Note: the PDK is modified. The flow below ran on IHP SG13G2 with a modified .lib file, in which the cells' delays, pin capacitances and power were randomly rescaled. The results are therefore not those of the original IHP SG13G2. The other PDK files (.lef, .gds, wire RC) are unchanged.

### src/rtl/load_store_unit_if.sv
// Execute-stage request, data-memory and write-back signals of the load/store unit.
interface load_store_unit_if;
  logic        req_valid;
  logic        req_ready;
  logic [5:0]  req_opcode;
  logic [63:0] req_base;
  logic [15:0] req_disp;
  logic [63:0] req_store_data;
  logic [4:0]  req_rt;

  logic [63:0] mem_address;
  logic [63:0] mem_write_data;
  logic [5:0]  mem_opcode;
  logic        mem_read;
  logic        mem_write;
  logic        mem_ready;
  logic [63:0] mem_read_data;

  logic        wb_valid;
  logic        wb_en;
  logic [4:0]  wb_rt;
  logic [63:0] wb_data;
  logic        err;

  // Load/store unit view: initiator toward memory, producer of write-back.
  modport master (
    input  req_valid, req_opcode, req_base, req_disp, req_store_data, req_rt,
           mem_ready, mem_read_data,
    output req_ready, mem_address, mem_write_data, mem_opcode, mem_read, mem_write,
           wb_valid, wb_en, wb_rt, wb_data, err
  );

  // Environment view: execute stage, memory and register file.
  modport slave (
    output req_valid, req_opcode, req_base, req_disp, req_store_data, req_rt,
           mem_ready, mem_read_data,
    input  req_ready, mem_address, mem_write_data, mem_opcode, mem_read, mem_write,
           wb_valid, wb_en, wb_rt, wb_data, err
  );
endinterface

### src/rtl/load_store_unit.sv
// Load/store unit: one request at a time, EA computation, memory handshake
// with timeout, and load-result formatting for register write-back.
module load_store_unit #(
  parameter int unsigned TIMEOUT = 16
) (
  input logic                clk,
  input logic                rst_n,
  load_store_unit_if.master  bus
);

  localparam int unsigned XLEN = 64;
  localparam int unsigned OPW  = 6;
  localparam int unsigned RTW  = 5;
  localparam int unsigned CNTW = 8;

  localparam logic [OPW-1:0] OP_LWZ = 6'd32;
  localparam logic [OPW-1:0] OP_LBZ = 6'd34;
  localparam logic [OPW-1:0] OP_STW = 6'd36;
  localparam logic [OPW-1:0] OP_STB = 6'd38;
  localparam logic [OPW-1:0] OP_LHZ = 6'd40;
  localparam logic [OPW-1:0] OP_LHA = 6'd42;
  localparam logic [OPW-1:0] OP_STH = 6'd44;

  typedef enum logic [1:0] {
    IDLE   = 2'd0,
    ACCESS = 2'd1,
    RESP   = 2'd2
  } state_t;

  state_t state_q, next_state;

  logic [CNTW-1:0] cnt_q, cnt_d;
  logic [OPW-1:0]  op_q, op_d;
  logic            req_ready_q, req_ready_d;
  logic [XLEN-1:0] mem_address_q, mem_address_d;
  logic [XLEN-1:0] mem_write_data_q, mem_write_data_d;
  logic [OPW-1:0]  mem_opcode_q, mem_opcode_d;
  logic            mem_read_q, mem_read_d;
  logic            mem_write_q, mem_write_d;
  logic            wb_valid_q, wb_valid_d;
  logic            wb_en_q, wb_en_d;
  logic [RTW-1:0]  wb_rt_q, wb_rt_d;
  logic [XLEN-1:0] wb_data_q, wb_data_d;
  logic            err_q, err_d;

  logic [XLEN-1:0] ea_c;
  logic            timeout_hit_c;

  function automatic logic is_legal(input logic [OPW-1:0] op);
    case (op)
      OP_LBZ, OP_LHZ, OP_LWZ, OP_LHA, OP_STB, OP_STH, OP_STW: return 1'b1;
      default:                                                return 1'b0;
    endcase
  endfunction

  function automatic logic is_load(input logic [OPW-1:0] op);
    case (op)
      OP_LBZ, OP_LHZ, OP_LWZ, OP_LHA: return 1'b1;
      default:                        return 1'b0;
    endcase
  endfunction

  // Memory only understands the access size, so lha is sent as a halfword load.
  function automatic logic [OPW-1:0] mem_op(input logic [OPW-1:0] op);
    return (op == OP_LHA) ? OP_LHZ : op;
  endfunction

  function automatic logic [XLEN-1:0] format_load(input logic [OPW-1:0] op,
                                                  input logic [XLEN-1:0] d);
    case (op)
      OP_LBZ:  return d & 64'h0000_0000_0000_00FF;
      OP_LHZ:  return d & 64'h0000_0000_0000_FFFF;
      OP_LWZ:  return d & 64'h0000_0000_FFFF_FFFF;
      OP_LHA:  return {{48{d[15]}}, d[15:0]};
      default: return '0;
    endcase
  endfunction

  assign ea_c          = bus.req_base + {{48{bus.req_disp[15]}}, bus.req_disp};
  assign timeout_hit_c = ({1'b0, cnt_q} + 9'd1) == 9'(TIMEOUT);

  // State register.
  always_ff @(posedge clk or negedge rst_n) begin
    if (!rst_n) state_q <= IDLE;
    else        state_q <= next_state;
  end

  // Next-state logic; mem_ready wins over a timeout landing in the same cycle.
  always_comb begin
    next_state = state_q;
    case (state_q)
      IDLE: begin
        if (bus.req_valid) next_state = is_legal(bus.req_opcode) ? ACCESS : RESP;
      end
      ACCESS: begin
        if (bus.mem_ready || timeout_hit_c) next_state = RESP;
      end
      RESP:    next_state = IDLE;
      default: next_state = IDLE;
    endcase
  end

  // Next values of the registered outputs and datapath.
  always_comb begin
    cnt_d            = '0;
    op_d             = op_q;
    req_ready_d      = (next_state == IDLE);
    mem_address_d    = mem_address_q;
    mem_write_data_d = mem_write_data_q;
    mem_opcode_d     = mem_opcode_q;
    mem_read_d       = 1'b0;
    mem_write_d      = 1'b0;
    wb_valid_d       = 1'b0;
    wb_en_d          = 1'b0;
    wb_rt_d          = wb_rt_q;
    wb_data_d        = wb_data_q;
    err_d            = 1'b0;
    case (state_q)
      IDLE: begin
        if (bus.req_valid) begin
          wb_rt_d = bus.req_rt;
          if (is_legal(bus.req_opcode)) begin
            op_d             = bus.req_opcode;
            mem_address_d    = ea_c;
            mem_write_data_d = bus.req_store_data;
            mem_opcode_d     = mem_op(bus.req_opcode);
            mem_read_d       = is_load(bus.req_opcode);
            mem_write_d      = !is_load(bus.req_opcode);
          end else begin
            wb_valid_d = 1'b1;
            err_d      = 1'b1;
            wb_data_d  = '0;
          end
        end
      end
      ACCESS: begin
        if (bus.mem_ready) begin
          wb_valid_d = 1'b1;
          wb_en_d    = is_load(op_q);
          wb_data_d  = is_load(op_q) ? format_load(op_q, bus.mem_read_data) : '0;
        end else if (timeout_hit_c) begin
          wb_valid_d = 1'b1;
          err_d      = 1'b1;
          wb_data_d  = '0;
        end else begin
          cnt_d       = cnt_q + 8'd1;
          mem_read_d  = is_load(op_q);
          mem_write_d = !is_load(op_q);
        end
      end
      default: ;
    endcase
  end

  // Output and datapath registers; reset clears strobes immediately.
  always_ff @(posedge clk or negedge rst_n) begin
    if (!rst_n) begin
      cnt_q            <= '0;
      op_q             <= '0;
      req_ready_q      <= 1'b1;
      mem_address_q    <= '0;
      mem_write_data_q <= '0;
      mem_opcode_q     <= '0;
      mem_read_q       <= 1'b0;
      mem_write_q      <= 1'b0;
      wb_valid_q       <= 1'b0;
      wb_en_q          <= 1'b0;
      wb_rt_q          <= '0;
      wb_data_q        <= '0;
      err_q            <= 1'b0;
    end else begin
      cnt_q            <= cnt_d;
      op_q             <= op_d;
      req_ready_q      <= req_ready_d;
      mem_address_q    <= mem_address_d;
      mem_write_data_q <= mem_write_data_d;
      mem_opcode_q     <= mem_opcode_d;
      mem_read_q       <= mem_read_d;
      mem_write_q      <= mem_write_d;
      wb_valid_q       <= wb_valid_d;
      wb_en_q          <= wb_en_d;
      wb_rt_q          <= wb_rt_d;
      wb_data_q        <= wb_data_d;
      err_q            <= err_d;
    end
  end

  assign bus.req_ready      = req_ready_q;
  assign bus.mem_address    = mem_address_q;
  assign bus.mem_write_data = mem_write_data_q;
  assign bus.mem_opcode     = mem_opcode_q;
  assign bus.mem_read       = mem_read_q;
  assign bus.mem_write      = mem_write_q;
  assign bus.wb_valid       = wb_valid_q;
  assign bus.wb_en          = wb_en_q;
  assign bus.wb_rt          = wb_rt_q;
  assign bus.wb_data        = wb_data_q;
  assign bus.err            = err_q;

endmodule

### src/flat_wrapper.sv
// flat-port wrapper written by rule: the top's interface ports become plain ports
module load_store_unit_flat 
#(
  parameter int unsigned TIMEOUT = 16
)
  (clk, rst_n, bus_req_valid, bus_req_opcode, bus_req_base, bus_req_disp, bus_req_store_data, bus_req_rt, bus_mem_ready, bus_mem_read_data, bus_req_ready, bus_mem_address, bus_mem_write_data, bus_mem_opcode, bus_mem_read, bus_mem_write, bus_wb_valid, bus_wb_en, bus_wb_rt, bus_wb_data, bus_err);
  load_store_unit_if bus_i ();
  input logic clk;
  input logic rst_n;
  input wire logic [$bits(bus_i.req_valid)-1:0] bus_req_valid;
  input wire logic [$bits(bus_i.req_opcode)-1:0] bus_req_opcode;
  input wire logic [$bits(bus_i.req_base)-1:0] bus_req_base;
  input wire logic [$bits(bus_i.req_disp)-1:0] bus_req_disp;
  input wire logic [$bits(bus_i.req_store_data)-1:0] bus_req_store_data;
  input wire logic [$bits(bus_i.req_rt)-1:0] bus_req_rt;
  input wire logic [$bits(bus_i.mem_ready)-1:0] bus_mem_ready;
  input wire logic [$bits(bus_i.mem_read_data)-1:0] bus_mem_read_data;
  output wire logic [$bits(bus_i.req_ready)-1:0] bus_req_ready;
  output wire logic [$bits(bus_i.mem_address)-1:0] bus_mem_address;
  output wire logic [$bits(bus_i.mem_write_data)-1:0] bus_mem_write_data;
  output wire logic [$bits(bus_i.mem_opcode)-1:0] bus_mem_opcode;
  output wire logic [$bits(bus_i.mem_read)-1:0] bus_mem_read;
  output wire logic [$bits(bus_i.mem_write)-1:0] bus_mem_write;
  output wire logic [$bits(bus_i.wb_valid)-1:0] bus_wb_valid;
  output wire logic [$bits(bus_i.wb_en)-1:0] bus_wb_en;
  output wire logic [$bits(bus_i.wb_rt)-1:0] bus_wb_rt;
  output wire logic [$bits(bus_i.wb_data)-1:0] bus_wb_data;
  output wire logic [$bits(bus_i.err)-1:0] bus_err;
  assign bus_i.req_valid = bus_req_valid;
  assign bus_i.req_opcode = bus_req_opcode;
  assign bus_i.req_base = bus_req_base;
  assign bus_i.req_disp = bus_req_disp;
  assign bus_i.req_store_data = bus_req_store_data;
  assign bus_i.req_rt = bus_req_rt;
  assign bus_i.mem_ready = bus_mem_ready;
  assign bus_i.mem_read_data = bus_mem_read_data;
  assign bus_req_ready = bus_i.req_ready;
  assign bus_mem_address = bus_i.mem_address;
  assign bus_mem_write_data = bus_i.mem_write_data;
  assign bus_mem_opcode = bus_i.mem_opcode;
  assign bus_mem_read = bus_i.mem_read;
  assign bus_mem_write = bus_i.mem_write;
  assign bus_wb_valid = bus_i.wb_valid;
  assign bus_wb_en = bus_i.wb_en;
  assign bus_wb_rt = bus_i.wb_rt;
  assign bus_wb_data = bus_i.wb_data;
  assign bus_err = bus_i.err;
  load_store_unit #(.TIMEOUT(TIMEOUT)) u_core (.clk(clk), .rst_n(rst_n), .bus(bus_i));
endmodule
### config.mk
export PLATFORM = ihp-sg13g2
export DESIGN_NAME = load_store_unit_flat
export DESIGN_NICKNAME = d
export VERILOG_FILES = /design/src/rtl/load_store_unit_if.sv /design/src/rtl/load_store_unit.sv /design/src/flat_wrapper.sv
export SDC_FILE = /design/constraint.sdc
export NUM_CORES = 1
export LEC_CHECK = 0
export ABC_AREA = 1
export BUFFER_PORTS_ARGS = -buffer_cell sg13g2_buf_2
export CAP_MARGIN = 40
export CORE_ASPECT_RATIO = 0.6
export CORE_MARGIN = 24
export CORE_UTILIZATION = 55
export CTS_BUF_LIST = sg13g2_buf_4
export CTS_CLUSTER_SIZE = 8
export DETAILED_ROUTE_END_ITERATION = 8
export GPL_ROUTABILITY_DRIVEN = 0
export LIB_FILES = /design/modified/sg13g2_stdcell_typ_1p20V_25C.lib
export PLACE_DENSITY = 0.95
export SLEW_MARGIN = 0
export SYNTH_ARGS = -nofsm -noshare
export SYNTH_HDL_FRONTEND = slang
export SYNTH_SLANG_ARGS = --single-unit
### constraint.sdc
create_clock -name clk -period 4 [get_ports clk]
set_input_delay 0.4 -clock clk [delete_from_list [all_inputs] [get_ports clk]]
set_output_delay 0.4 -clock clk [all_outputs]
set_load 0.1 [all_outputs]
### ihp-sg13g2_excerpts/config.mk
# Excerpt of ihp-sg13g2/config.mk
# A value set with ?= is a default, which the design's own settings replace.
export DONT_USE_CELLS += \
sg13g2_lgcp_1 \
sg13g2_sighold \
sg13g2_slgcp_1 \
sg13g2_dfrbp_2
export IO_PLACER_V ?= Metal2
export IO_PLACER_H ?= Metal3
export CORE_MARGIN ?= 17.5
export PLACE_DENSITY ?= 0.65
export MIN_ROUTING_LAYER    ?= Metal2
export MAX_ROUTING_LAYER    ?= Metal5
### ihp-sg13g2_excerpts/tech.lef
# Excerpt of ihp-sg13g2/lef/sg13g2_tech.lef
LAYER Metal2
  TYPE ROUTING ;
  DIRECTION VERTICAL ;
  PITCH 0.48 ;
  WIDTH 0.20 ;
END Metal2
LAYER Metal3
  TYPE ROUTING ;
  DIRECTION HORIZONTAL ;
  PITCH 0.42 ;
  WIDTH 0.20 ;
END Metal3
LAYER Metal4
  TYPE ROUTING ;
  DIRECTION VERTICAL ;
  PITCH 0.48 ;
  WIDTH 0.20 ;
END Metal4
LAYER Metal5
  TYPE ROUTING ;
  DIRECTION HORIZONTAL ;
  PITCH 0.42 ;
  WIDTH 0.20 ;
END Metal5
# Excerpt of ihp-sg13g2/lef/sg13g2_stdcell.lef
SITE CoreSite
  CLASS CORE ;
  SIZE 0.48 BY 3.78 ;
END CoreSite
### ihp-sg13g2_excerpts/setRC.tcl
# Excerpt of ihp-sg13g2/setRC.tcl
# Resistance in kohm and capacitance in pF, per um of wire. Final timing uses extracted values instead.
set_layer_rc -layer Metal2 -resistance 2.53519E-03 -capacitance 1.69121E-04
set_layer_rc -layer Metal3 -resistance 1.54329E-03 -capacitance 1.82832E-04
set_layer_rc -layer Metal4 -resistance 6.31424E-04 -capacitance 1.66454E-04
set_layer_rc -layer Metal5 -resistance 6.84051E-04 -capacitance 8.57431E-05
set_wire_rc -signal -resistance 2.07259E-03 -capacitance 1.73072E-04
set_wire_rc -clock -resistance 2.48603E-03 -capacitance 1.44812E-04
### ihp-sg13g2_excerpts/modified/cells.lib
/* modified .lib: these are not the original PDK's values */
/* Excerpt of the modified library that the flow read. It holds, for a selection of cell families,
   the type with the most instances after synthesis (run 1). Some cells of the worst setup path
   after synthesis (run 1) are included. Some of that path's arcs have their delay table, with only
   the index points near the path's slews and loads. Where several tables fit an arc's edges, the
   slowest sets its delay; tables that set no delay on this path are left out. Further tables are
   examples, with their first few index points only. Everything else is left out. */
/* /design/modified/sg13g2_stdcell_typ_1p20V_25C.lib (modified) */
library (sg13g2_stdcell_typ_1p20V_25C) {
  delay_model : table_lookup;
  capacitive_load_unit (1,pf);
  leakage_power_unit : "1pW";
  time_unit : "1ns";
  voltage_unit : "1V";
  input_threshold_pct_fall : 50;
  input_threshold_pct_rise : 50;
  nom_voltage : 1.2;
  output_threshold_pct_fall : 50;
  output_threshold_pct_rise : 50;
  slew_lower_threshold_pct_fall : 20;
  slew_lower_threshold_pct_rise : 20;
  slew_upper_threshold_pct_fall : 80;
  slew_upper_threshold_pct_rise : 80;
  power_lut_template (POWER_7x7ds1) {
    variable_1 : input_transition_time;
    variable_2 : total_output_net_capacitance;
  }
  lu_table_template (TIMING_DELAY_7x7ds1) {
    variable_1 : input_net_transition;
    variable_2 : total_output_net_capacitance;
  }
  power_lut_template (passive_POWER_7x1ds1) {
    variable_1 : input_transition_time;
  }
  cell (sg13g2_a21oi_1) {
    area : 9.072;
    cell_leakage_power : 182.018;
    pin (Y) {
      direction : "output";
      function : "!((A1*A2)+B1)";
      max_capacitance : 0.3;
    }
    pin (A1) {
      direction : "input";
      capacitance : 0.00244128;
      rise_capacitance : 0.0024186;
      fall_capacitance : 0.00246396;
    }
    pin (A2) {
      direction : "input";
      capacitance : 0.00247009;
      rise_capacitance : 0.00250761;
      fall_capacitance : 0.00243256;
    }
    pin (B1) {
      direction : "input";
      capacitance : 0.00233141;
      rise_capacitance : 0.00238853;
      fall_capacitance : 0.00227431;
    }
  }
  cell (sg13g2_a21oi_2) {
    area : 14.5152;
    pin (Y) {
      direction : "output";
      function : "!((A1*A2)+B1)";
      max_capacitance : 0.6;
      timing () {
        related_pin : "A1";
        timing_sense : negative_unate;
        timing_type : combinational;
        cell_rise (TIMING_DELAY_7x7ds1) {
          index_1 ("0.0186, 0.0966");
          index_2 ("0.001, 0.0468, 0.078");
          values ( \
            "0.0576304, 0.241002, 0.363153", \
            "0.0908522, 0.284706, 0.407477" \
          );
        }
      }
    }
    pin (A1) {
      direction : "input";
      capacitance : 0.00470856;
      rise_capacitance : 0.00466407;
      fall_capacitance : 0.00475305;
    }
    pin (A2) {
      direction : "input";
      capacitance : 0.00492503;
      rise_capacitance : 0.0049988;
      fall_capacitance : 0.00485125;
    }
    pin (B1) {
      direction : "input";
      capacitance : 0.00456849;
      rise_capacitance : 0.00468314;
      fall_capacitance : 0.00445383;
    }
  }
  cell (sg13g2_and2_1) {
    area : 9.072;
    cell_leakage_power : 145.867;
    pin (X) {
      direction : "output";
      function : "(A*B)";
      max_capacitance : 0.3;
      timing () {
        related_pin : "A";
        timing_sense : positive_unate;
        timing_type : combinational;
        cell_rise (TIMING_DELAY_7x7ds1) {
          index_1 ("0.0186, 0.0966");
          index_2 ("0.001, 0.0234");
          values ( \
            "0.0961314, 0.195869", \
            "0.142806, 0.243955" \
          );
        }
      }
    }
    pin (A) {
      direction : "input";
      capacitance : 0.00254256;
      rise_capacitance : 0.00254437;
      fall_capacitance : 0.00254074;
    }
    pin (B) {
      direction : "input";
      capacitance : 0.00253612;
      rise_capacitance : 0.0025895;
      fall_capacitance : 0.00248274;
    }
  }
  cell (sg13g2_buf_1) {
    area : 7.2576;
    cell_leakage_power : 82.7377;
    pin (X) {
      direction : "output";
      function : "A";
      max_capacitance : 0.3;
      timing () {
        related_pin : "A";
        timing_sense : positive_unate;
        timing_type : combinational;
        cell_rise (TIMING_DELAY_7x7ds1) {
          index_1 ("0.0186, 0.0966");
          index_2 ("0.001, 0.0234, 0.039");
          values ( \
            "0.0407547, 0.0945583, 0.130291", \
            "0.0680389, 0.122367, 0.158157" \
          );
        }
      }
    }
    pin (A) {
      direction : "input";
      capacitance : 0.00230866;
      rise_capacitance : 0.00233858;
      fall_capacitance : 0.00227873;
    }
  }
  cell (sg13g2_dfrbpq_1) {
    area : 48.9888;
    cell_leakage_power : 760.669;
    pin (Q) {
      direction : "output";
      function : "IQ";
      max_capacitance : 0.3;
      timing () {
        related_pin : "CLK";
        timing_sense : non_unate;
        timing_type : rising_edge;
        cell_rise (TIMING_DELAY_7x7ds1) {
          index_1 ("0.0186, 0.0966");
          index_2 ("0.001, 0.0234, 0.039");
          values ( \
            "0.203206, 0.288023, 0.344334", \
            "0.252048, 0.337613, 0.394074" \
          );
        }
      }
    }
    pin (CLK) {
      direction : "input";
      capacitance : 0.00279738;
      rise_capacitance : 0.00299904;
      fall_capacitance : 0.0025621;
      internal_power () {
        rise_power (passive_POWER_7x1ds1) {
          index_1 ("0.0186, 0.0966");
          values ( \
            "0.00773276, 0.00746235" \
          );
        }
      }
    }
    pin (D) {
      direction : "input";
      capacitance : 0.00143382;
      rise_capacitance : 0.00142363;
      fall_capacitance : 0.00144402;
    }
    pin (RESET_B) {
      direction : "input";
      capacitance : 0.00513753;
      rise_capacitance : 0.00514756;
      fall_capacitance : 0.00512916;
    }
    ff (IQ,IQN) {
      clear : "RESET_B'";
      clocked_on : "CLK";
      next_state : "D";
    }
  }
  cell (sg13g2_inv_1) {
    area : 5.4432;
    cell_leakage_power : 78.754;
    pin (Y) {
      direction : "output";
      function : "!(A)";
      max_capacitance : 0.3;
      timing () {
        related_pin : "A";
        timing_sense : negative_unate;
        timing_type : combinational;
        cell_rise (TIMING_DELAY_7x7ds1) {
          index_1 ("0.0186, 0.0966, 0.174");
          index_2 ("0.001, 0.0234");
          values ( \
            "0.0170687, 0.0704644", \
            "0.0330617, 0.105725", \
            "0.0410512, 0.133655" \
          );
        }
      }
    }
    pin (A) {
      direction : "input";
      capacitance : 0.00301082;
      rise_capacitance : 0.00306516;
      fall_capacitance : 0.0029565;
    }
  }
  cell (sg13g2_mux2_1) {
    area : 18.144;
    cell_leakage_power : 285.753;
    pin (X) {
      direction : "output";
      function : "(!S*A0)+(S*A1)";
      max_capacitance : 0.3;
      timing () {
        related_pin : "A0";
        timing_sense : positive_unate;
        timing_type : combinational;
        cell_rise (TIMING_DELAY_7x7ds1) {
          index_1 ("0.0186, 0.0966");
          index_2 ("0.001, 0.0234, 0.039");
          values ( \
            "0.102647, 0.1944, 0.252074", \
            "0.148788, 0.240974, 0.298773" \
          );
        }
      }
    }
    pin (A0) {
      direction : "input";
      capacitance : 0.00241908;
      rise_capacitance : 0.00245602;
      fall_capacitance : 0.00238213;
    }
    pin (A1) {
      direction : "input";
      capacitance : 0.00250961;
      rise_capacitance : 0.0025464;
      fall_capacitance : 0.00247282;
    }
    pin (S) {
      direction : "input";
      capacitance : 0.00439377;
      rise_capacitance : 0.00443403;
      fall_capacitance : 0.00435351;
    }
  }
  cell (sg13g2_nand2_1) {
    area : 7.2576;
    cell_leakage_power : 108.057;
    pin (Y) {
      direction : "output";
      function : "!(A*B)";
      max_capacitance : 0.3;
      timing () {
        related_pin : "A";
        timing_sense : negative_unate;
        timing_type : combinational;
        cell_rise (TIMING_DELAY_7x7ds1) {
          index_1 ("0.0186, 0.0966, 0.174");
          index_2 ("0.001, 0.0234");
          values ( \
            "0.0311237, 0.118999", \
            "0.0598767, 0.177433", \
            "0.0742256, 0.223732" \
          );
        }
      }
    }
    pin (A) {
      direction : "input";
      capacitance : 0.00308795;
      rise_capacitance : 0.00313257;
      fall_capacitance : 0.00304332;
    }
    pin (B) {
      direction : "input";
      capacitance : 0.00318659;
      rise_capacitance : 0.00331275;
      fall_capacitance : 0.00306041;
    }
  }
  cell (sg13g2_nor2_1) {
    area : 7.2576;
    cell_leakage_power : 121.068;
    pin (Y) {
      direction : "output";
      function : "!(A+B)";
      max_capacitance : 0.3;
      internal_power () {
        related_pin : "B";
        rise_power (POWER_7x7ds1) {
          index_1 ("0.0186, 0.0966");
          index_2 ("0.001, 0.0234, 0.039");
          values ( \
            "0.00206115, 0.00244667, 0.00244898", \
            "0.00198418, 0.00221294, 0.00224572" \
          );
        }
      }
    }
    pin (A) {
      direction : "input";
      capacitance : 0.00325353;
      rise_capacitance : 0.00322303;
      fall_capacitance : 0.00328402;
    }
    pin (B) {
      direction : "input";
      capacitance : 0.00312339;
      rise_capacitance : 0.00320226;
      fall_capacitance : 0.00304451;
    }
  }
  cell (sg13g2_nor2_2) {
    area : 10.8864;
    pin (Y) {
      direction : "output";
      function : "!(A+B)";
      max_capacitance : 0.3;
      timing () {
        related_pin : "B";
        timing_sense : negative_unate;
        timing_type : combinational;
        cell_rise (TIMING_DELAY_7x7ds1) {
          index_1 ("0.0186, 0.0966, 0.174");
          index_2 ("0.001, 0.0234");
          values ( \
            "0.0291972, 0.0933582", \
            "0.0484898, 0.125247", \
            "0.0584172, 0.151916" \
          );
        }
      }
    }
    pin (A) {
      direction : "input";
      capacitance : 0.00620955;
      rise_capacitance : 0.00616063;
      fall_capacitance : 0.00625847;
    }
    pin (B) {
      direction : "input";
      capacitance : 0.00599662;
      rise_capacitance : 0.0061537;
      fall_capacitance : 0.00583954;
    }
  }
  cell (sg13g2_nor2b_2) {
    area : 12.7008;
    pin (Y) {
      direction : "output";
      function : "!(A+!B_N)";
      max_capacitance : 0.6;
      timing () {
        related_pin : "A";
        timing_sense : negative_unate;
        timing_type : combinational;
        cell_rise (TIMING_DELAY_7x7ds1) {
          index_1 ("0.0186, 0.0966");
          index_2 ("0.001, 0.0468");
          values ( \
            "0.0288786, 0.156903", \
            "0.048227, 0.190108" \
          );
        }
      }
    }
    pin (A) {
      direction : "input";
      capacitance : 0.00606867;
      rise_capacitance : 0.00623594;
      fall_capacitance : 0.0059014;
    }
    pin (B_N) {
      direction : "input";
      capacitance : 0.0028681;
      rise_capacitance : 0.00291577;
      fall_capacitance : 0.00282043;
    }
  }
  cell (sg13g2_o21ai_1) {
    area : 9.072;
    cell_leakage_power : 122.841;
    pin (Y) {
      direction : "output";
      function : "!((A1+A2)*B1)";
      max_capacitance : 0.3;
      timing () {
        related_pin : "A1";
        timing_sense : negative_unate;
        timing_type : combinational;
        cell_rise (TIMING_DELAY_7x7ds1) {
          index_1 ("0.0186, 0.0966");
          index_2 ("0.001, 0.0234");
          values ( \
            "0.0808782, 0.270589", \
            "0.115371, 0.309799" \
          );
        }
      }
    }
    pin (A1) {
      direction : "input";
      capacitance : 0.00350641;
      rise_capacitance : 0.00360275;
      fall_capacitance : 0.00341008;
    }
    pin (A2) {
      direction : "input";
      capacitance : 0.00347422;
      rise_capacitance : 0.00366864;
      fall_capacitance : 0.00327981;
    }
    pin (B1) {
      direction : "input";
      capacitance : 0.00333802;
      rise_capacitance : 0.0034316;
      fall_capacitance : 0.00324443;
    }
  }
  cell (sg13g2_or2_1) {
    area : 9.072;
    cell_leakage_power : 142.47;
    pin (X) {
      direction : "output";
      function : "(A+B)";
      max_capacitance : 0.3;
      timing () {
        related_pin : "A";
        timing_sense : positive_unate;
        timing_type : combinational;
        cell_rise (TIMING_DELAY_7x7ds1) {
          index_1 ("0.0186, 0.0966");
          index_2 ("0.001, 0.0234");
          values ( \
            "0.069331, 0.150479", \
            "0.115042, 0.196834" \
          );
        }
      }
    }
    pin (A) {
      direction : "input";
      capacitance : 0.00244406;
      rise_capacitance : 0.00243471;
      fall_capacitance : 0.00245341;
    }
    pin (B) {
      direction : "input";
      capacitance : 0.00227415;
      rise_capacitance : 0.00232547;
      fall_capacitance : 0.00222282;
    }
  }
  cell (sg13g2_xnor2_1) {
    area : 14.5152;
    cell_leakage_power : 315.523;
    pin (Y) {
      direction : "output";
      function : "!(A^B)";
      max_capacitance : 0.3;
      timing () {
        related_pin : "B";
        timing_sense : positive_unate;
        timing_type : combinational;
        when : "A";
        cell_fall (TIMING_DELAY_7x7ds1) {
          index_1 ("0.0186, 0.0966");
          index_2 ("0.001, 0.0234");
          values ( \
            "0.0647459, 0.146871", \
            "0.0935622, 0.177859" \
          );
        }
      }
      internal_power () {
        related_pin : "B";
        rise_power (POWER_7x7ds1) {
          index_1 ("0.0186, 0.0966");
          index_2 ("0.001, 0.0234, 0.039");
          values ( \
            "0.00723874, 0.00720866, 0.00704443", \
            "0.0069319, 0.00707536, 0.0070405" \
          );
        }
      }
    }
    pin (A) {
      direction : "input";
      capacitance : 0.00550935;
      rise_capacitance : 0.00554188;
      fall_capacitance : 0.00547683;
    }
    pin (B) {
      direction : "input";
      capacitance : 0.00498654;
      rise_capacitance : 0.00500742;
      fall_capacitance : 0.00496567;
    }
  }
}
(results with the modified .lib)
==> Word-level counts from Yosys, hierarchy flattened <==
Index checks and enable logic that the tools add are counted.
{ "classes": {"add_sub_neg": 3, "n_mul": 0, "n_div": 0, "order_cmp": 0, "eq_ne": 16, "shift": 0, "n_mux": 47, "bitwise_logic": 0, "reduce_logical": 12} }
{ "ops": {"columns": ["operator", "count"], "rows": [
  ["$mux 64", 5],
  ["$pmux 64 s4", 1],
  ["$pmux 64 s2", 1],
  ["$eq 6x6->1 const B", 11],
  ["$add 64x64->64", 1],
  ["$mux 1", 28],
  ["$mux 8", 3],
  ["$add 8x1->9 const B", 1],
  ["$eq 9x5->1 const B", 1],
  ["$add 8x1->8 const B", 1],
  ["$pmux 1 s2", 4],
  ["$reduce_or 4->1", 2],
  ["$reduce_or 7->1", 1],
  ["$mux 2", 3],
  ["$mux 6", 1],
  ["$logic_not 2->1", 2],
  ["$ne 2x2->1 const B", 2],
  ["$pmux 2 s2", 1],
  ["$reduce_and 4->1", 1],
  ["$ne 3x2->1 const B", 1],
  ["$reduce_and 3->1", 1],
  ["$eq 2x1->1 const B", 1],
  ["$logic_not 1->1", 2],
  ["$reduce_and 2->1", 1],
  ["2 further kinds", 2]
]} }
{ "word_totals": {"reg_bits": 225, "latch_bits": 0, "ram_bits": 0, "romBits": 0, "inputBits": 223, "output_inout_bits": 209, "word_cells": 92, "n_memories": 0} }

==> Depth between registers and ports, before layout <==
Gate-level depths: netlist (run 1).
{ "logic_depth": {"ltp_word": 12, "ltp_mapped": 40, "mapped_depth_nobuf": 40} }

==> Worst setup path after synthesis (run 1) <==
OpenSTA, ideal clock, no wires.
{ "synth_path": {"kind": "input port to flip-flop", "start": "in bus_req_disp[1]", "end": "reg u_core.mem_address_q[61], in the netlist u_core.bus.mem_address[61]", "setup_ps": 168, "arrival_ps": 2582, "required_time_ps": 3832, "slack_ps": 1250, "cell_stages": 37, "path_buffers": 0, "cell_sequence": "xnor2_1 > nor2_1 > nor2b_2 > nor2b_2 > nor3_2 > nor3_2 > nor2b_2 > nor3_2 > nor2b_2 > nor3_2 > nor2b_2 > nor2b_2 > nor3_2 > nor3_1 > nor2b_2 > nor3_2 > nor2_2 > nor2_1 > nor2b_2 > nor2_1 > nor2b_2 > nor2_2 > nor2b_2 > nor3_1 > nor2b_2 > nor2_2 > nor2b_2 > nor2_2 > nor2b_2 > nor2_1 > nor2b_2 > nor2_2 > nor2b_2 > nor2_1 > nor2b_1 > xnor2_1 > a21oi_2"} }
{ "synth_via": {"elab_chain_cells": 1} }
{ "synth_lines": {"columns": ["element", "line_no", "rtl"], "rows": [
  ["start, declared", "flat_wrapper.sv:13", "input wire logic [$bits(bus_i.req_disp)-1:0] bus_req_disp;"],
  ["$add 64x64->64", "load_store_unit.sv:79", "assign ea_c = bus.req_base + {{48{bus.req_disp[15]}}, bus.req_disp};"],
  ["end signal, assigned", "load_store_unit.sv:175", "mem_address_q <= mem_address_d;"],
  ["end, declared", "load_store_unit.sv:35", "logic [XLEN-1:0] mem_address_q, mem_address_d;"]
]} }
No other way between the ends.
A chain may end at the register's enable or synchronous reset.

==> Worst setup path in the final report (run 1) <==
{ "layout_path": {"start": "in bus_req_disp[1]", "end": "reg u_core.mem_address_q[60], in the netlist u_core.bus.mem_address[60]"} }
The elaborated chain is that of the path after synthesis.

==> Use of the excerpt's cells after synthesis (run 1) <==
{ "synth_cells_by_type": {"columns": ["lib_cell", "count", "area_um2"], "rows": [
  ["nor2_1", 200, 1451.5],
  ["dfrbpq_1", 188, 9209.9],
  ["inv_1", 157, 854.6],
  ["a21oi_1", 145, 1315.4],
  ["xnor2_1", 106, 1538.6],
  ["mux2_1", 69, 1251.9],
  ["buf_1", 61, 442.7],
  ["nand2_1", 54, 391.9],
  ["o21ai_1", 52, 471.7],
  ["nor2b_2", 43, 546.1],
  ["nor2_2", 21, 228.6],
  ["and2_1", 9, 81.6],
  ["a21oi_2", 4, 58.1],
  ["or2_1", 1, 9.1],
  ["other types (17)", 103, 1266.1],
  ["total", 1213, 19118.0]
]} }

==> Worst setup path after synthesis (run 1), arc by arc <==
OpenSTA, ideal clock, no wires.
{ "synth_launch": {"kind": "input port to flip-flop", "input_arrival_ns": 0.4000} }
{ "synth_arcs": {"columns": ["lib_cell", "arc", "edge_in_out", "in_slew_ns", "load_pF", "arc_delay_ns", "out_arrival_ns"], "rows": [
  ["xnor2_1", "A -> Y", "fall -> fall", 0.0000, 0.0080, 0.0837, 0.4837],
  ["nor2_1", "B -> Y", "fall -> rise", 0.0606, 0.0062, 0.0755, 0.5592],
  ["nor2b_2", "A -> Y", "rise -> fall", 0.0720, 0.0083, 0.0424, 0.6016],
  ["nor2b_2", "A -> Y", "fall -> rise", 0.0292, 0.0125, 0.0642, 0.6658],
  ["nor3_2", "C -> Y", "rise -> fall", 0.0663, 0.0088, 0.0439, 0.7097],
  ["nor3_2", "C -> Y", "fall -> rise", 0.0343, 0.0094, 0.0840, 0.7937],
  ["nor2b_2", "A -> Y", "rise -> fall", 0.0910, 0.0088, 0.0487, 0.8424],
  ["nor3_2", "C -> Y", "fall -> rise", 0.0327, 0.0094, 0.0836, 0.9259],
  ["nor2b_2", "A -> Y", "rise -> fall", 0.0907, 0.0088, 0.0486, 0.9745],
  ["nor3_2", "C -> Y", "fall -> rise", 0.0326, 0.0062, 0.0698, 1.0444],
  ["nor2b_2", "A -> Y", "rise -> fall", 0.0725, 0.0133, 0.0503, 1.0946],
  ["nor2b_2", "A -> Y", "fall -> rise", 0.0365, 0.0123, 0.0657, 1.1603],
  ["[... 13 more ...]", null, null, null, null, null, null],
  ["nor2_2", "B -> Y", "fall -> rise", 0.0391, 0.0062, 0.0500, 2.0166],
  ["nor2b_2", "A -> Y", "rise -> fall", 0.0465, 0.0108, 0.0386, 2.0552],
  ["nor2_2", "B -> Y", "fall -> rise", 0.0333, 0.0062, 0.0484, 2.1035],
  ["nor2b_2", "A -> Y", "rise -> fall", 0.0466, 0.0080, 0.0348, 2.1384],
  ["nor2_1", "B -> Y", "fall -> rise", 0.0294, 0.0062, 0.0658, 2.2041],
  ["nor2b_2", "A -> Y", "rise -> fall", 0.0690, 0.0108, 0.0453, 2.2494],
  ["nor2_2", "B -> Y", "fall -> rise", 0.0333, 0.0062, 0.0484, 2.2978],
  ["nor2b_2", "A -> Y", "rise -> fall", 0.0466, 0.0110, 0.0389, 2.3368],
  ["nor2_1", "B -> Y", "fall -> rise", 0.0336, 0.0032, 0.0500, 2.3867],
  ["nor2b_1", "A -> Y", "rise -> fall", 0.0524, 0.0050, 0.0396, 2.4263],
  ["xnor2_1", "B -> Y", "fall -> fall", 0.0287, 0.0048, 0.0823, 2.5086],
  ["a21oi_2", "A1 -> Y", "fall -> rise", 0.0509, 0.0014, 0.0731, 2.5817]
]} }
{ "synth_path_end": {"arrival_ns": 2.5817, "required_time_ns": 3.8320, "slack_ns": 1.2503} }

(results with the modified .lib)
==> results of run 1 <==
placed cells by master, fill, tap and decap left out, types with 2 or more instances in the layout:
| cell | Yosys | final |
|---|---|---|
| buf_4 | 1 | 49 |
| buf_2 | 5 | 399 |
| nor3_2 | 8 | 8 |
| inv_1 | 157 | 161 |
| mux2_1 | 69 | 69 |
| nand2b_1 | 4 | 4 |
| a21oi_2 | 4 | 4 |
| dfrbpq_1 | 188 | 188 |
| nor2_1 | 200 | 200 |
| a22oi_1 | 9 | 9 |
| buf_1 | 61 | 90 |
| nor4_1 | 3 | 3 |
| and2_1 | 9 | 9 |
| nor2_2 | 21 | 21 |
| a21oi_1 | 145 | 145 |
| nor3_1 | 17 | 17 |
| and3_1 | 2 | 2 |
| a221oi_1 | 7 | 7 |
| xnor2_1 | 106 | 106 |
| nor2b_2 | 43 | 43 |
| nand3_1 | 2 | 2 |
| nand2_1 | 54 | 54 |
| nor2b_1 | 21 | 21 |
| xor2_1 | 11 | 11 |
| o21ai_1 | 52 | 52 |
critical path, delay by kind of cell:
kind | cells | cell delay, ps
simple gates | 32 | 2320
xor+xnor | 2 | 190
compound gates | 2 | 190
buf+inv | 2 | 100
final cells by class:
type	instances	area, sq um	area share
sequential	188	9210	0.393
multi-input combinational	792	8340	0.356
timing repair buffer	489	4270	0.183
inverter	157	855	0.0365
clock buffer	49	711	0.0304
clock inverter	4	21.8	0.000930
power by group:
part	switching [mW]	total, mW	internal, mW
clock	0.473	0.791	0.317
sequential	0.163	2.35	2.18
combinational	2.08	2.52	0.447
total	2.71	5.66	2.95
cells by family (layout without fill, tap and decap cells):
family,Yosys count,after routing
simple gates,388,388
buf+inv,233,699
compound gates,218,218
flops,188,188
xor+xnor,117,117
mux,69,69
layer usage:
layer,vias up,part of all wire,global-route usage
Metal1,4907,-,-
Metal2,4655,0.54,0.305
Metal3,394,0.40,0.174
Metal4,9,0.051,0.00600
Metal5,-,0.0019,0
path summary, 6_finish.rpt:
check / depth (start not counted) / startpoint / endpoint
min reg2reg: 2 / u_core.op_q[4] / u_core.op_q[4]
max in group asynchronous: 6 / rst_n / u_core.bus.mem_write_data[56]
min: 3 / bus_mem_read_data[13] / u_core.bus.wb_data[13]
max: 38 / bus_req_disp[1] / u_core.bus.mem_address[60]
min in group asynchronous: 1 / rst_n / u_core.bus.mem_address[29]
max reg2reg: 11 / u_core.state_q[1] / u_core.bus.mem_write_data[10]
flip-flops by register name (all words and copies together) (netlist names):
name	flops
u_core.bus.err	1
u_core.bus.mem_write	1
u_core.bus.req_ready	1
u_core.bus.mem_address	64
u_core.bus.wb_data	33
u_core.bus.wb_en	1
u_core.bus.mem_opcode	2
u_core.state_q	2
u_core.bus.wb_rt	5
u_core.bus.mem_write_data	64
u_core.op_q	5
u_core.cnt_q	8
u_core.bus.mem_read	1
through the flow:
step | hold slack (ps) | power [mW] | utilization | setup WS [ps] | cells
5_1_grt | 226 | 5.87 | 0.696 | 781 | 1679
3_3_place_gp | 329 | 4.82 | 0.674 | 919 | 1626
3_5_place_dp | 335 | 4.88 | 0.674 | 675 | 1626
2_1_floorplan | 312 | 4.31 | - | 1250 | 1213
6_report | 270 | 5.66 | 0.696 | 930 | 1679
4_1_cts | 255 | 5.67 | 0.696 | 1030 | 1679
==> impl_metrics.py, run 1 <==
metrics = {
    "timing": {
        "timing.final.crit_share": 0.767,
        "min_period_ps": 3070,
        "drv_fanout": 1,
        "worstMarginPinSlew_ps": 570,
        "rsz0062_at_grt": "false",
        "hold_viol": 0,
        "fmax_mhz": 326,
        "skew_ps": 13.2,
        "tns_ps": 0,
        "slew_violations": 0,
        "finalSetupViolCount": 0,
        "slew_headroom": 0.773,
    },
    "worst_setup_path": {
        "rrSetupSlack_ps": 1220,
        "crit_path_max_fanout": 3,
        "critPathLaunchType": "input port",
        "path_common_cell": "nor2b_2",
        "crit_path_end_kind": "flip-flop",
        "cp.arrival_ps": 3220,
        "slowest_delay_ps": 120,
        "critPathSlowestCell": "nor3_2",
        "critical_path_class": "input port to flip-flop",
        "worstPathRequired_ps": 4150,
    },
    "final_layout": {
        "area_delta_synth_final_pct": 22.4,
        "nets": 1900,
        "diodes": 0,
        "fillers": 1508,
        "drive_above_1_share": 0.313,
        "fin_area_sq_um": 23400,
    },
    "detailed_routing": {
        "wl_metal2_mm": 27.8,
        "drt_wl_total_mm": 51.2,
        "wl_per_cell_um": 30.5,
        "drt_iter0_drc": 759,
        "wl_metal3_mm": 20.7,
        "vias": 9965,
        "drc": 0,
        "wl_metal4_mm": 2.63,
        "ant_nets": 0,
        "vias_per_cell": 5.94,
        "drtPass1Iterations": 5,
    },
    "place": {
        "portBuffers": 399,
        "postPlaceCellArea_sq_um": 22700,
        "dp_hpwl_mm": 42.5,
    },
    "clock_tree": {
        "cts.sinks": 188,
        "cts-root-buf": "buf_4",
        "numCtsBuffers": 49,
        "clk-insertion-delay-late_ps": 330,
        "ctsLongestPathBuffers": 3,
        "cts_hold_buffers": 0,
        "htreeDepth": 5,
        "post_cts_resize_count": 0,
        "post-cts-setup-buffer-count": 0,
        "clk_pin_slew_worst_paths_ps": 40,
        "tritoncts": "done",
    },
    "yosys": {
        "syn_area_sq_um": 19100,
        "muxShareOfSynthArea": 0.0655,
        "synth_compound_area_frac": 0.108,
        "yosys_register_bits": 188,
        "syn_avg_cell_area_sq_um": 15.8,
        "synth_comb_area_leader": "simple AND/OR/NAND/NOR gates",
        "yosysMostFrequentCell": "nor2_1",
        "synth_commonest_cells": "nor2_1, dfrbpq_1, inv_1",
        "synth-simple-area-share": 0.174,
        "yosys.area.top_type_share": 0.482,
        "ys_top_cells_by_area": "dfrbpq_1, xnor2_1, nor2_1",
        "yosys.area.top_type": "dfrbpq_1",
        "synth_cell_types": 31,
        "yosysSeqAreaShare": 0.482,
        "synthFlopType": "dfrbpq_1",
        "synth_xor_xnor_area_share": 0.0888,
        "syn-instance-count": 1213,
        "yosysWarnings": 1,
        "synth_nets": 1436,
    },
    "floorplanning": {
        "tapCellCount": 0,
        "core_sq_um": 33600,
        "io_pins": 432,
        "dieArea_sq_um": 55500,
        "start_util": 0.568,
        "die_w_um": 289,
        "fp.dieH_um": 192,
        "rows": 37,
    },
    "global_routing": {
        "antenna_found_initial": 0,
        "grt.total_usage": 0.117,
        "grt_max_degree": 17,
        "grt_pass1_wl_mm": 75.0,
        "grt_overflow": 0,
        "grt_pass1_vias": 10200,
    },
    "run": {
        "max_cap_viol_count": 0,
    },
    "outcome": {
        "status": "finished, violations left",
        "violations": "fanout limit",
    },
    "pwr": {
        "power.density_nw_per_um2": 242,
        "p_leak_nw": 867,
        "ir_drop_uv": 4550,
    },
    "hold_path": {
        "hp-class": "input port to flip-flop",
    },
}
No activity file was read; power rests on OpenSTA's default activity.
==> run 2, diff against run 1 <==
Settings changed: CORE_UTILIZATION 55 to 52.
Clock period 4 ns to 2.9 ns, I/O delays scaled along.
(results with the modified .lib)
==> run 2 against run 1 <==
The flow still finishes with violations (fanout limit). Global-route usage is 0.32 points lower. Flip-flop and latch count did not move. Sequential power increased by 39%. First-iteration DRC count is 8.3% lower. Clock skew shrank 3.2 ps. Worst hold slack lost 86 ps. Largest cell class unchanged. Highest routed layer unchanged.
==> impl_metrics.py, run 2 (synthesized netlist as in run 1, its figures left out) <==
metrics = {
    "floorplanning": {
        "start_util": 0.538,
        "tapCellCount": 0,
        "rows": 38,
        "fp.dieH_um": 197,
        "core_sq_um": 35500,
        "io_pins": 432,
        "dieArea_sq_um": 58100,
        "die_w_um": 296,
    },
    "final_layout": {
        "final_common_cell": "buf_2",
        "drive_above_1_share": 0.312,
        "fillers": 1696,
        "area_delta_synth_final_pct": 24.6,
        "diodes": 0,
        "register_area_sq_um": 9210,
        "multi_input_area_sq_um": 8370,
        "nets": 1946,
        "layout_common_cells": "buf_2, nor2_1, dfrbpq_1",
        "fin_area_sq_um": 23800,
        "final_core_util": 0.671,
        "stdcell_count": 1725,
    },
    "worst_setup_path": {
        "cp.arrival_ps": 2860,
        "crit_path_max_fanout": 3,
        "slowest_delay_ps": 150,
        "worstPathRequired_ps": 3060,
        "crit_path_end_kind": "flip-flop",
        "worst_r2r_endpoint": "u_core.bus.wb_data[12]",
        "cp-endpoint": "u_core.bus.mem_address[57]",
        "critPathSlowestCell": "nor3_2",
        "path_common_cell": "nor2b_2",
        "crit_path_start": "bus_req_disp[1]",
        "critPathLaunchType": "input port",
        "rrSetupSlack_ps": 520,
        "reg2reg_from": "u_core.cnt_q[0]",
        "worstRegToRegCells": 15,
        "critical_path_class": "input port to flip-flop",
    },
    "global_routing": {
        "grt_pass1_vias": 10200,
        "grt_overflow": 0,
        "grt_pass1_wl_mm": 77.0,
        "grt.total_usage": 0.114,
        "grt_max_degree": 17,
        "antenna_found_initial": 0,
    },
    "timing": {
        "worstMarginPinSlew_ps": 541,
        "slew_violations": 0,
        "timing.final.crit_share": 0.932,
        "tns_ps": 0,
        "finalSetupViolCount": 0,
        "hold_viol": 0,
        "min_period_ps": 2700,
        "fmax_mhz": 370,
        "drv_fanout": 1,
        "hold_slack_ps": 184,
        "slew_headroom": 0.784,
        "skew_ps": 9.99,
    },
    "clock_tree": {
        "cts.sinks": 188,
        "htreeDepth": 5,
        "numCtsBuffers": 49,
        "cts-root-buf": "buf_4",
        "tritoncts": "done",
        "ctsLongestPathBuffers": 3,
        "clk-insertion-delay-late_ps": 320,
        "clk_pin_slew_worst_paths_ps": 40,
    },
    "detailed_routing": {
        "wl_per_cell_um": 30.2,
        "wl_metal2_mm": 30.3,
        "vias": 9884,
        "drc": 0,
        "ant_nets": 0,
        "drt_wl_total_mm": 52.1,
        "vias_per_cell": 5.73,
        "wl_metal4_mm": 1.41,
        "drtPass1Iterations": 5,
        "drt_iter0_drc": 696,
        "wl_metal3_mm": 20.3,
    },
    "pwr": {
        "power.density_nw_per_um2": 330,
        "ir_drop_uv": 4860,
        "p_leak_nw": 947,
    },
    "place": {
        "dp.cells": 1670,
        "dp_hpwl_mm": 43.6,
        "postPlaceCellArea_sq_um": 23000,
        "portBuffers": 399,
    },
    "run": {
        "max_cap_viol_count": 0,
    },
    "outcome": {
        "violations": "fanout limit",
        "status": "finished, violations left",
    },
    "hold_path": {
        "hp-class": "input port to flip-flop",
    },
}
[run 2: final cells by class]
type,instances,area share
repair buffers,535,0.195
inverters,157,0.0359
clock buffers,49,0.0299
clock inverters,4,0.000914
multi-input cells,792,0.351
flip-flops and latches,188,0.387
[run 2: routing by layer]
metal	up-vias	track usage	part of all wire
Metal2	4623	0.302	0.58
Metal5	-	0	0.0017
Metal3	247	0.166	0.39
Metal4	9	0.00287	0.027
Metal1	5005	-	-
[run 2: how the worst min path moves through the flow]
stage	cells after the start	slack (ps)	end	start
floorplan	1	310	u_core.cnt_q[0]	u_core.cnt_q[0]
global placement	1	330	u_core.cnt_q[0]	u_core.cnt_q[0]
detailed placement	1	340	u_core.cnt_q[0]	u_core.cnt_q[0]
CTS	3	170	u_core.op_q[3]	bus_req_opcode[3]
global route	3	150	u_core.op_q[3]	bus_req_opcode[3]
finish	3	180	u_core.op_q[3]	bus_req_opcode[3]
[run 2: where the power goes]
part / switching (mW) / internal [mW] / total, mW
registers: 0.246 / 3.01 / 3.26
clock network: 0.655 / 0.437 / 1.09
logic: 2.87 / 0.631 / 3.50
total: 3.77 / 4.08 / 7.85
[run 2: critical path: cells and delay by family]
kind            cells  cell delay [ps]
simple gates       34             2150
xor+xnor            2              190
buf+inv             2              140
compound gates      1               90
[run 2: stage by stage]
stage | setup WS, ps | power [mW]
final | 196 | 7.85
after global routing | -12.3 | 8.15
after CTS | 180 | 7.86
after detailed placement | -157 | 6.77
after global placement | -19.8 | 6.68
after floorplan | 260 | 5.94
[run 2: what timing repair did]
action                                 CTS  global route
setup endpoints to repair                0             5
setup buffers                            0             2
hold buffers                             0             0
resized for setup                        0             5
endpoints found under the hold margin    0             0
==> run 3, diff against run 2 <==
Settings changed: ABC_AREA 1 to not set, CORE_UTILIZATION 52 to 53.
(results with the modified .lib)
==> run 3 against run 2 <==
The flow still finishes with violations (fanout limit). Utilization decreased by 1.4 points. Cell count shrank 0.64%. Worst hold slack lost 17 ps. Critical endpoint is now u_core.bus.mem_address[58]. Highest routed layer unchanged.
==> impl_metrics.py, run 3 <==
metrics = {
    "clock_tree": {
        "cts.sinks": 188,
        "htreeDepth": 5,
        "ctsLongestPathBuffers": 3,
        "post-cts-setup-buffer-count": 0,
        "numCtsBuffers": 49,
        "tritoncts": "done",
        "cts-root-buf": "buf_4",
        "post_cts_resize_count": 0,
        "clk_pin_slew_worst_paths_ps": 40,
        "clk-insertion-delay-late_ps": 320,
        "cts_hold_buffers": 0,
    },
    "worst_setup_path": {
        "crit_chain": "buf_2 -> nand4_1 -> and4_1 -> nand3_1 -> nand3b_1 -> nand4_1 -> buf_1 -> and4_1 -> o21ai_1 -> buf_1 -> o21ai_1 -> a21o_1 -> nand4_1",
        "critPathLaunchType": "input port",
        "rrSetupSlack_ps": 820,
        "worstPathRequired_ps": 3010,
        "cp.buffers_inverters": 3,
        "crit_path_end_kind": "flip-flop",
        "cp.arrival_ps": 2760,
        "critPathTopFamily": "simple AND/OR/NAND/NOR gates",
        "slowest_delay_ps": 330,
        "critPathSlowestCell": "o21ai_1",
        "path_common_cell": "nand4_1",
        "critical_path_class": "input port to flip-flop",
        "crit_path_max_fanout": 8,
    },
    "detailed_routing": {
        "ant_nets": 0,
        "drt_wl_total_mm": 55.8,
        "drt_iter0_drc": 802,
        "vias": 10900,
        "wl_per_cell_um": 32.5,
        "wl_metal4_mm": 2.45,
        "wl_metal2_mm": 27.5,
        "drtPass1Iterations": 5,
        "wl_metal3_mm": 25.5,
        "vias_per_cell": 6.36,
        "drc": 0,
    },
    "floorplanning": {
        "fp.dieH_um": 199,
        "dieArea_sq_um": 59600,
        "tapCellCount": 0,
        "core_sq_um": 37000,
        "die_w_um": 299,
        "rows": 39,
        "io_pins": 432,
        "start_util": 0.543,
    },
    "global_routing": {
        "antenna_found_initial": 0,
        "grt.total_usage": 0.118,
        "grt_max_degree": 17,
        "grt_pass1_vias": 11000,
        "grt_pass1_wl_mm": 81.1,
        "grt_overflow": 0,
    },
    "yosys": {
        "yosysWarnings": 1,
        "synth_cell_types": 34,
        "yosys.area.top_type_share": 0.458,
        "yosysSeqAreaShare": 0.458,
        "syn_area_sq_um": 20100,
        "yosys_register_bits": 188,
        "syn_avg_cell_area_sq_um": 15.9,
        "synthFlopType": "dfrbpq_1",
        "synth_nets": 1491,
        "yosysMostFrequentCell": "dfrbpq_1",
        "ys_top_cells_by_area": "dfrbpq_1, mux2_1, nand2_1",
        "yosys.area.top_type": "dfrbpq_1",
        "syn-instance-count": 1268,
        "synth_commonest_cells": "dfrbpq_1, nand2_1, buf_1",
    },
    "timing": {
        "rsz0062_at_grt": "false",
        "hold_viol": 0,
        "finalSetupViolCount": 0,
        "skew_ps": 11.2,
        "hold_slack_ps": 167,
        "slew_headroom": 0.797,
        "timing.final.crit_share": 0.916,
        "fin_ws_ps": 245,
        "drv_fanout": 1,
        "slew_violations": 0,
        "fmax_mhz": 377,
        "worstMarginPinSlew_ps": 510,
        "min_period_ps": 2660,
    },
    "pwr": {
        "ir_drop_uv": 5110,
        "p_leak_nw": 1000,
        "power.density_nw_per_um2": 327,
    },
    "final_layout": {
        "fin_area_sq_um": 24300,
        "drive_above_1_share": 0.269,
        "diodes": 0,
        "final_common_cell": "buf_2",
        "layout_common_cells": "buf_2, dfrbpq_1, nand2_1",
        "area_delta_synth_final_pct": 21.0,
        "nets": 1935,
    },
    "place": {
        "portBuffers": 399,
        "postPlaceCellArea_sq_um": 23600,
        "dp_hpwl_mm": 46.6,
        "dp_worst_setup_slack_ps": -33.5,
    },
    "hold_path": {
        "hp-class": "input port to flip-flop",
    },
    "run": {
        "max_cap_viol_count": 0,
    },
    "outcome": {
        "violations": "fanout limit",
        "status": "finished, violations left",
    },
}
-- run 3: changes by cell type in the layout (fill, tap and decap cells not counted), moves of 21 or more --
cell,delta
xor2_1,+21
nand4_1,+34
inv_1,-82
o21ai_1,+42
a21oi_1,-115
nor2_1,-127
nor2b_2,-44
xnor2_1,-52
nand3_1,+52
nand2_1,+85
a22oi_1,+37
mux2_1,+29
-- run 3: cell families (layout without fill, tap and decap cells) --
kind of cell    count (synthesis)  after routing  share of synthesized area
buf+inv                       214            660                     0.0753
mux                            98             98                     0.0884
xor+xnor                       86             86                     0.0621
simple gates                  483            483                      0.216
flops                         188            188                      0.458
compound gates                199            199                      0.101
-- run 3: worst paths after layout --
| kind | start | endpoint | depth (start not counted) |
|---|---|---|---|
| max | bus_req_base[0] | u_core.bus.mem_address[58] | 13 |
| min reg2reg | u_core.bus.mem_address[13] | u_core.bus.mem_address[13] | 2 |
| max in group asynchronous | rst_n | u_core.bus.wb_data[62] | 5 |
| max reg2reg | u_core.bus.mem_opcode[5] | u_core.bus.wb_data[27] | 8 |
| min | bus_mem_read_data[24] | u_core.bus.wb_data[24] | 3 |
| min in group asynchronous | rst_n | u_core.bus.mem_write_data[7] | 2 |
-- run 3: power breakdown --
group	internal, mW	switching (mW)
Combinational	0.564	3.10
Sequential	3.01	0.213
Clock	0.437	0.631
Total	4.01	3.94
-- run 3: worst reg2reg max path, delay by kind of cell, from the launching register on --
family                 cells  stage delay (ps)
buffers and inverters      3              390
AND/OR/NAND/NOR            4             1120
AO/OA/AOI/OAI              1              140
flip-flops                 1              240
-- run 3: stage by stage --
step	TNS, ps	power [mW]	cells	util
final	0	7.95	1714	0.657
after global routing	0	8.24	1714	0.657
after floorplan	0	6.12	1268	-
after global placement	0	6.83	1661	0.637
after detailed placement	-33.5	6.91	1661	0.637
after CTS	0	7.98	1714	0.657
-- run 3: routing by layer --
metal / vias to the layer above / track usage / part of all wire
Metal1: 5340 / - / -
Metal2: 5051 / 0.279 / 0.49
Metal3: 490 / 0.198 / 0.46
Metal4: 21 / 0.00255 / 0.044
Metal5: - / 0 / 0.0054
-- run 3: area by class of cell --
cell class,instances,area [sq um]
inverters,75,408
fillers,1736,12700
clock inverters,4,21.8
repair buffers,532,4590
clock buffers,49,711
multi-input cells,866,9390
flip-flops and latches,188,9210
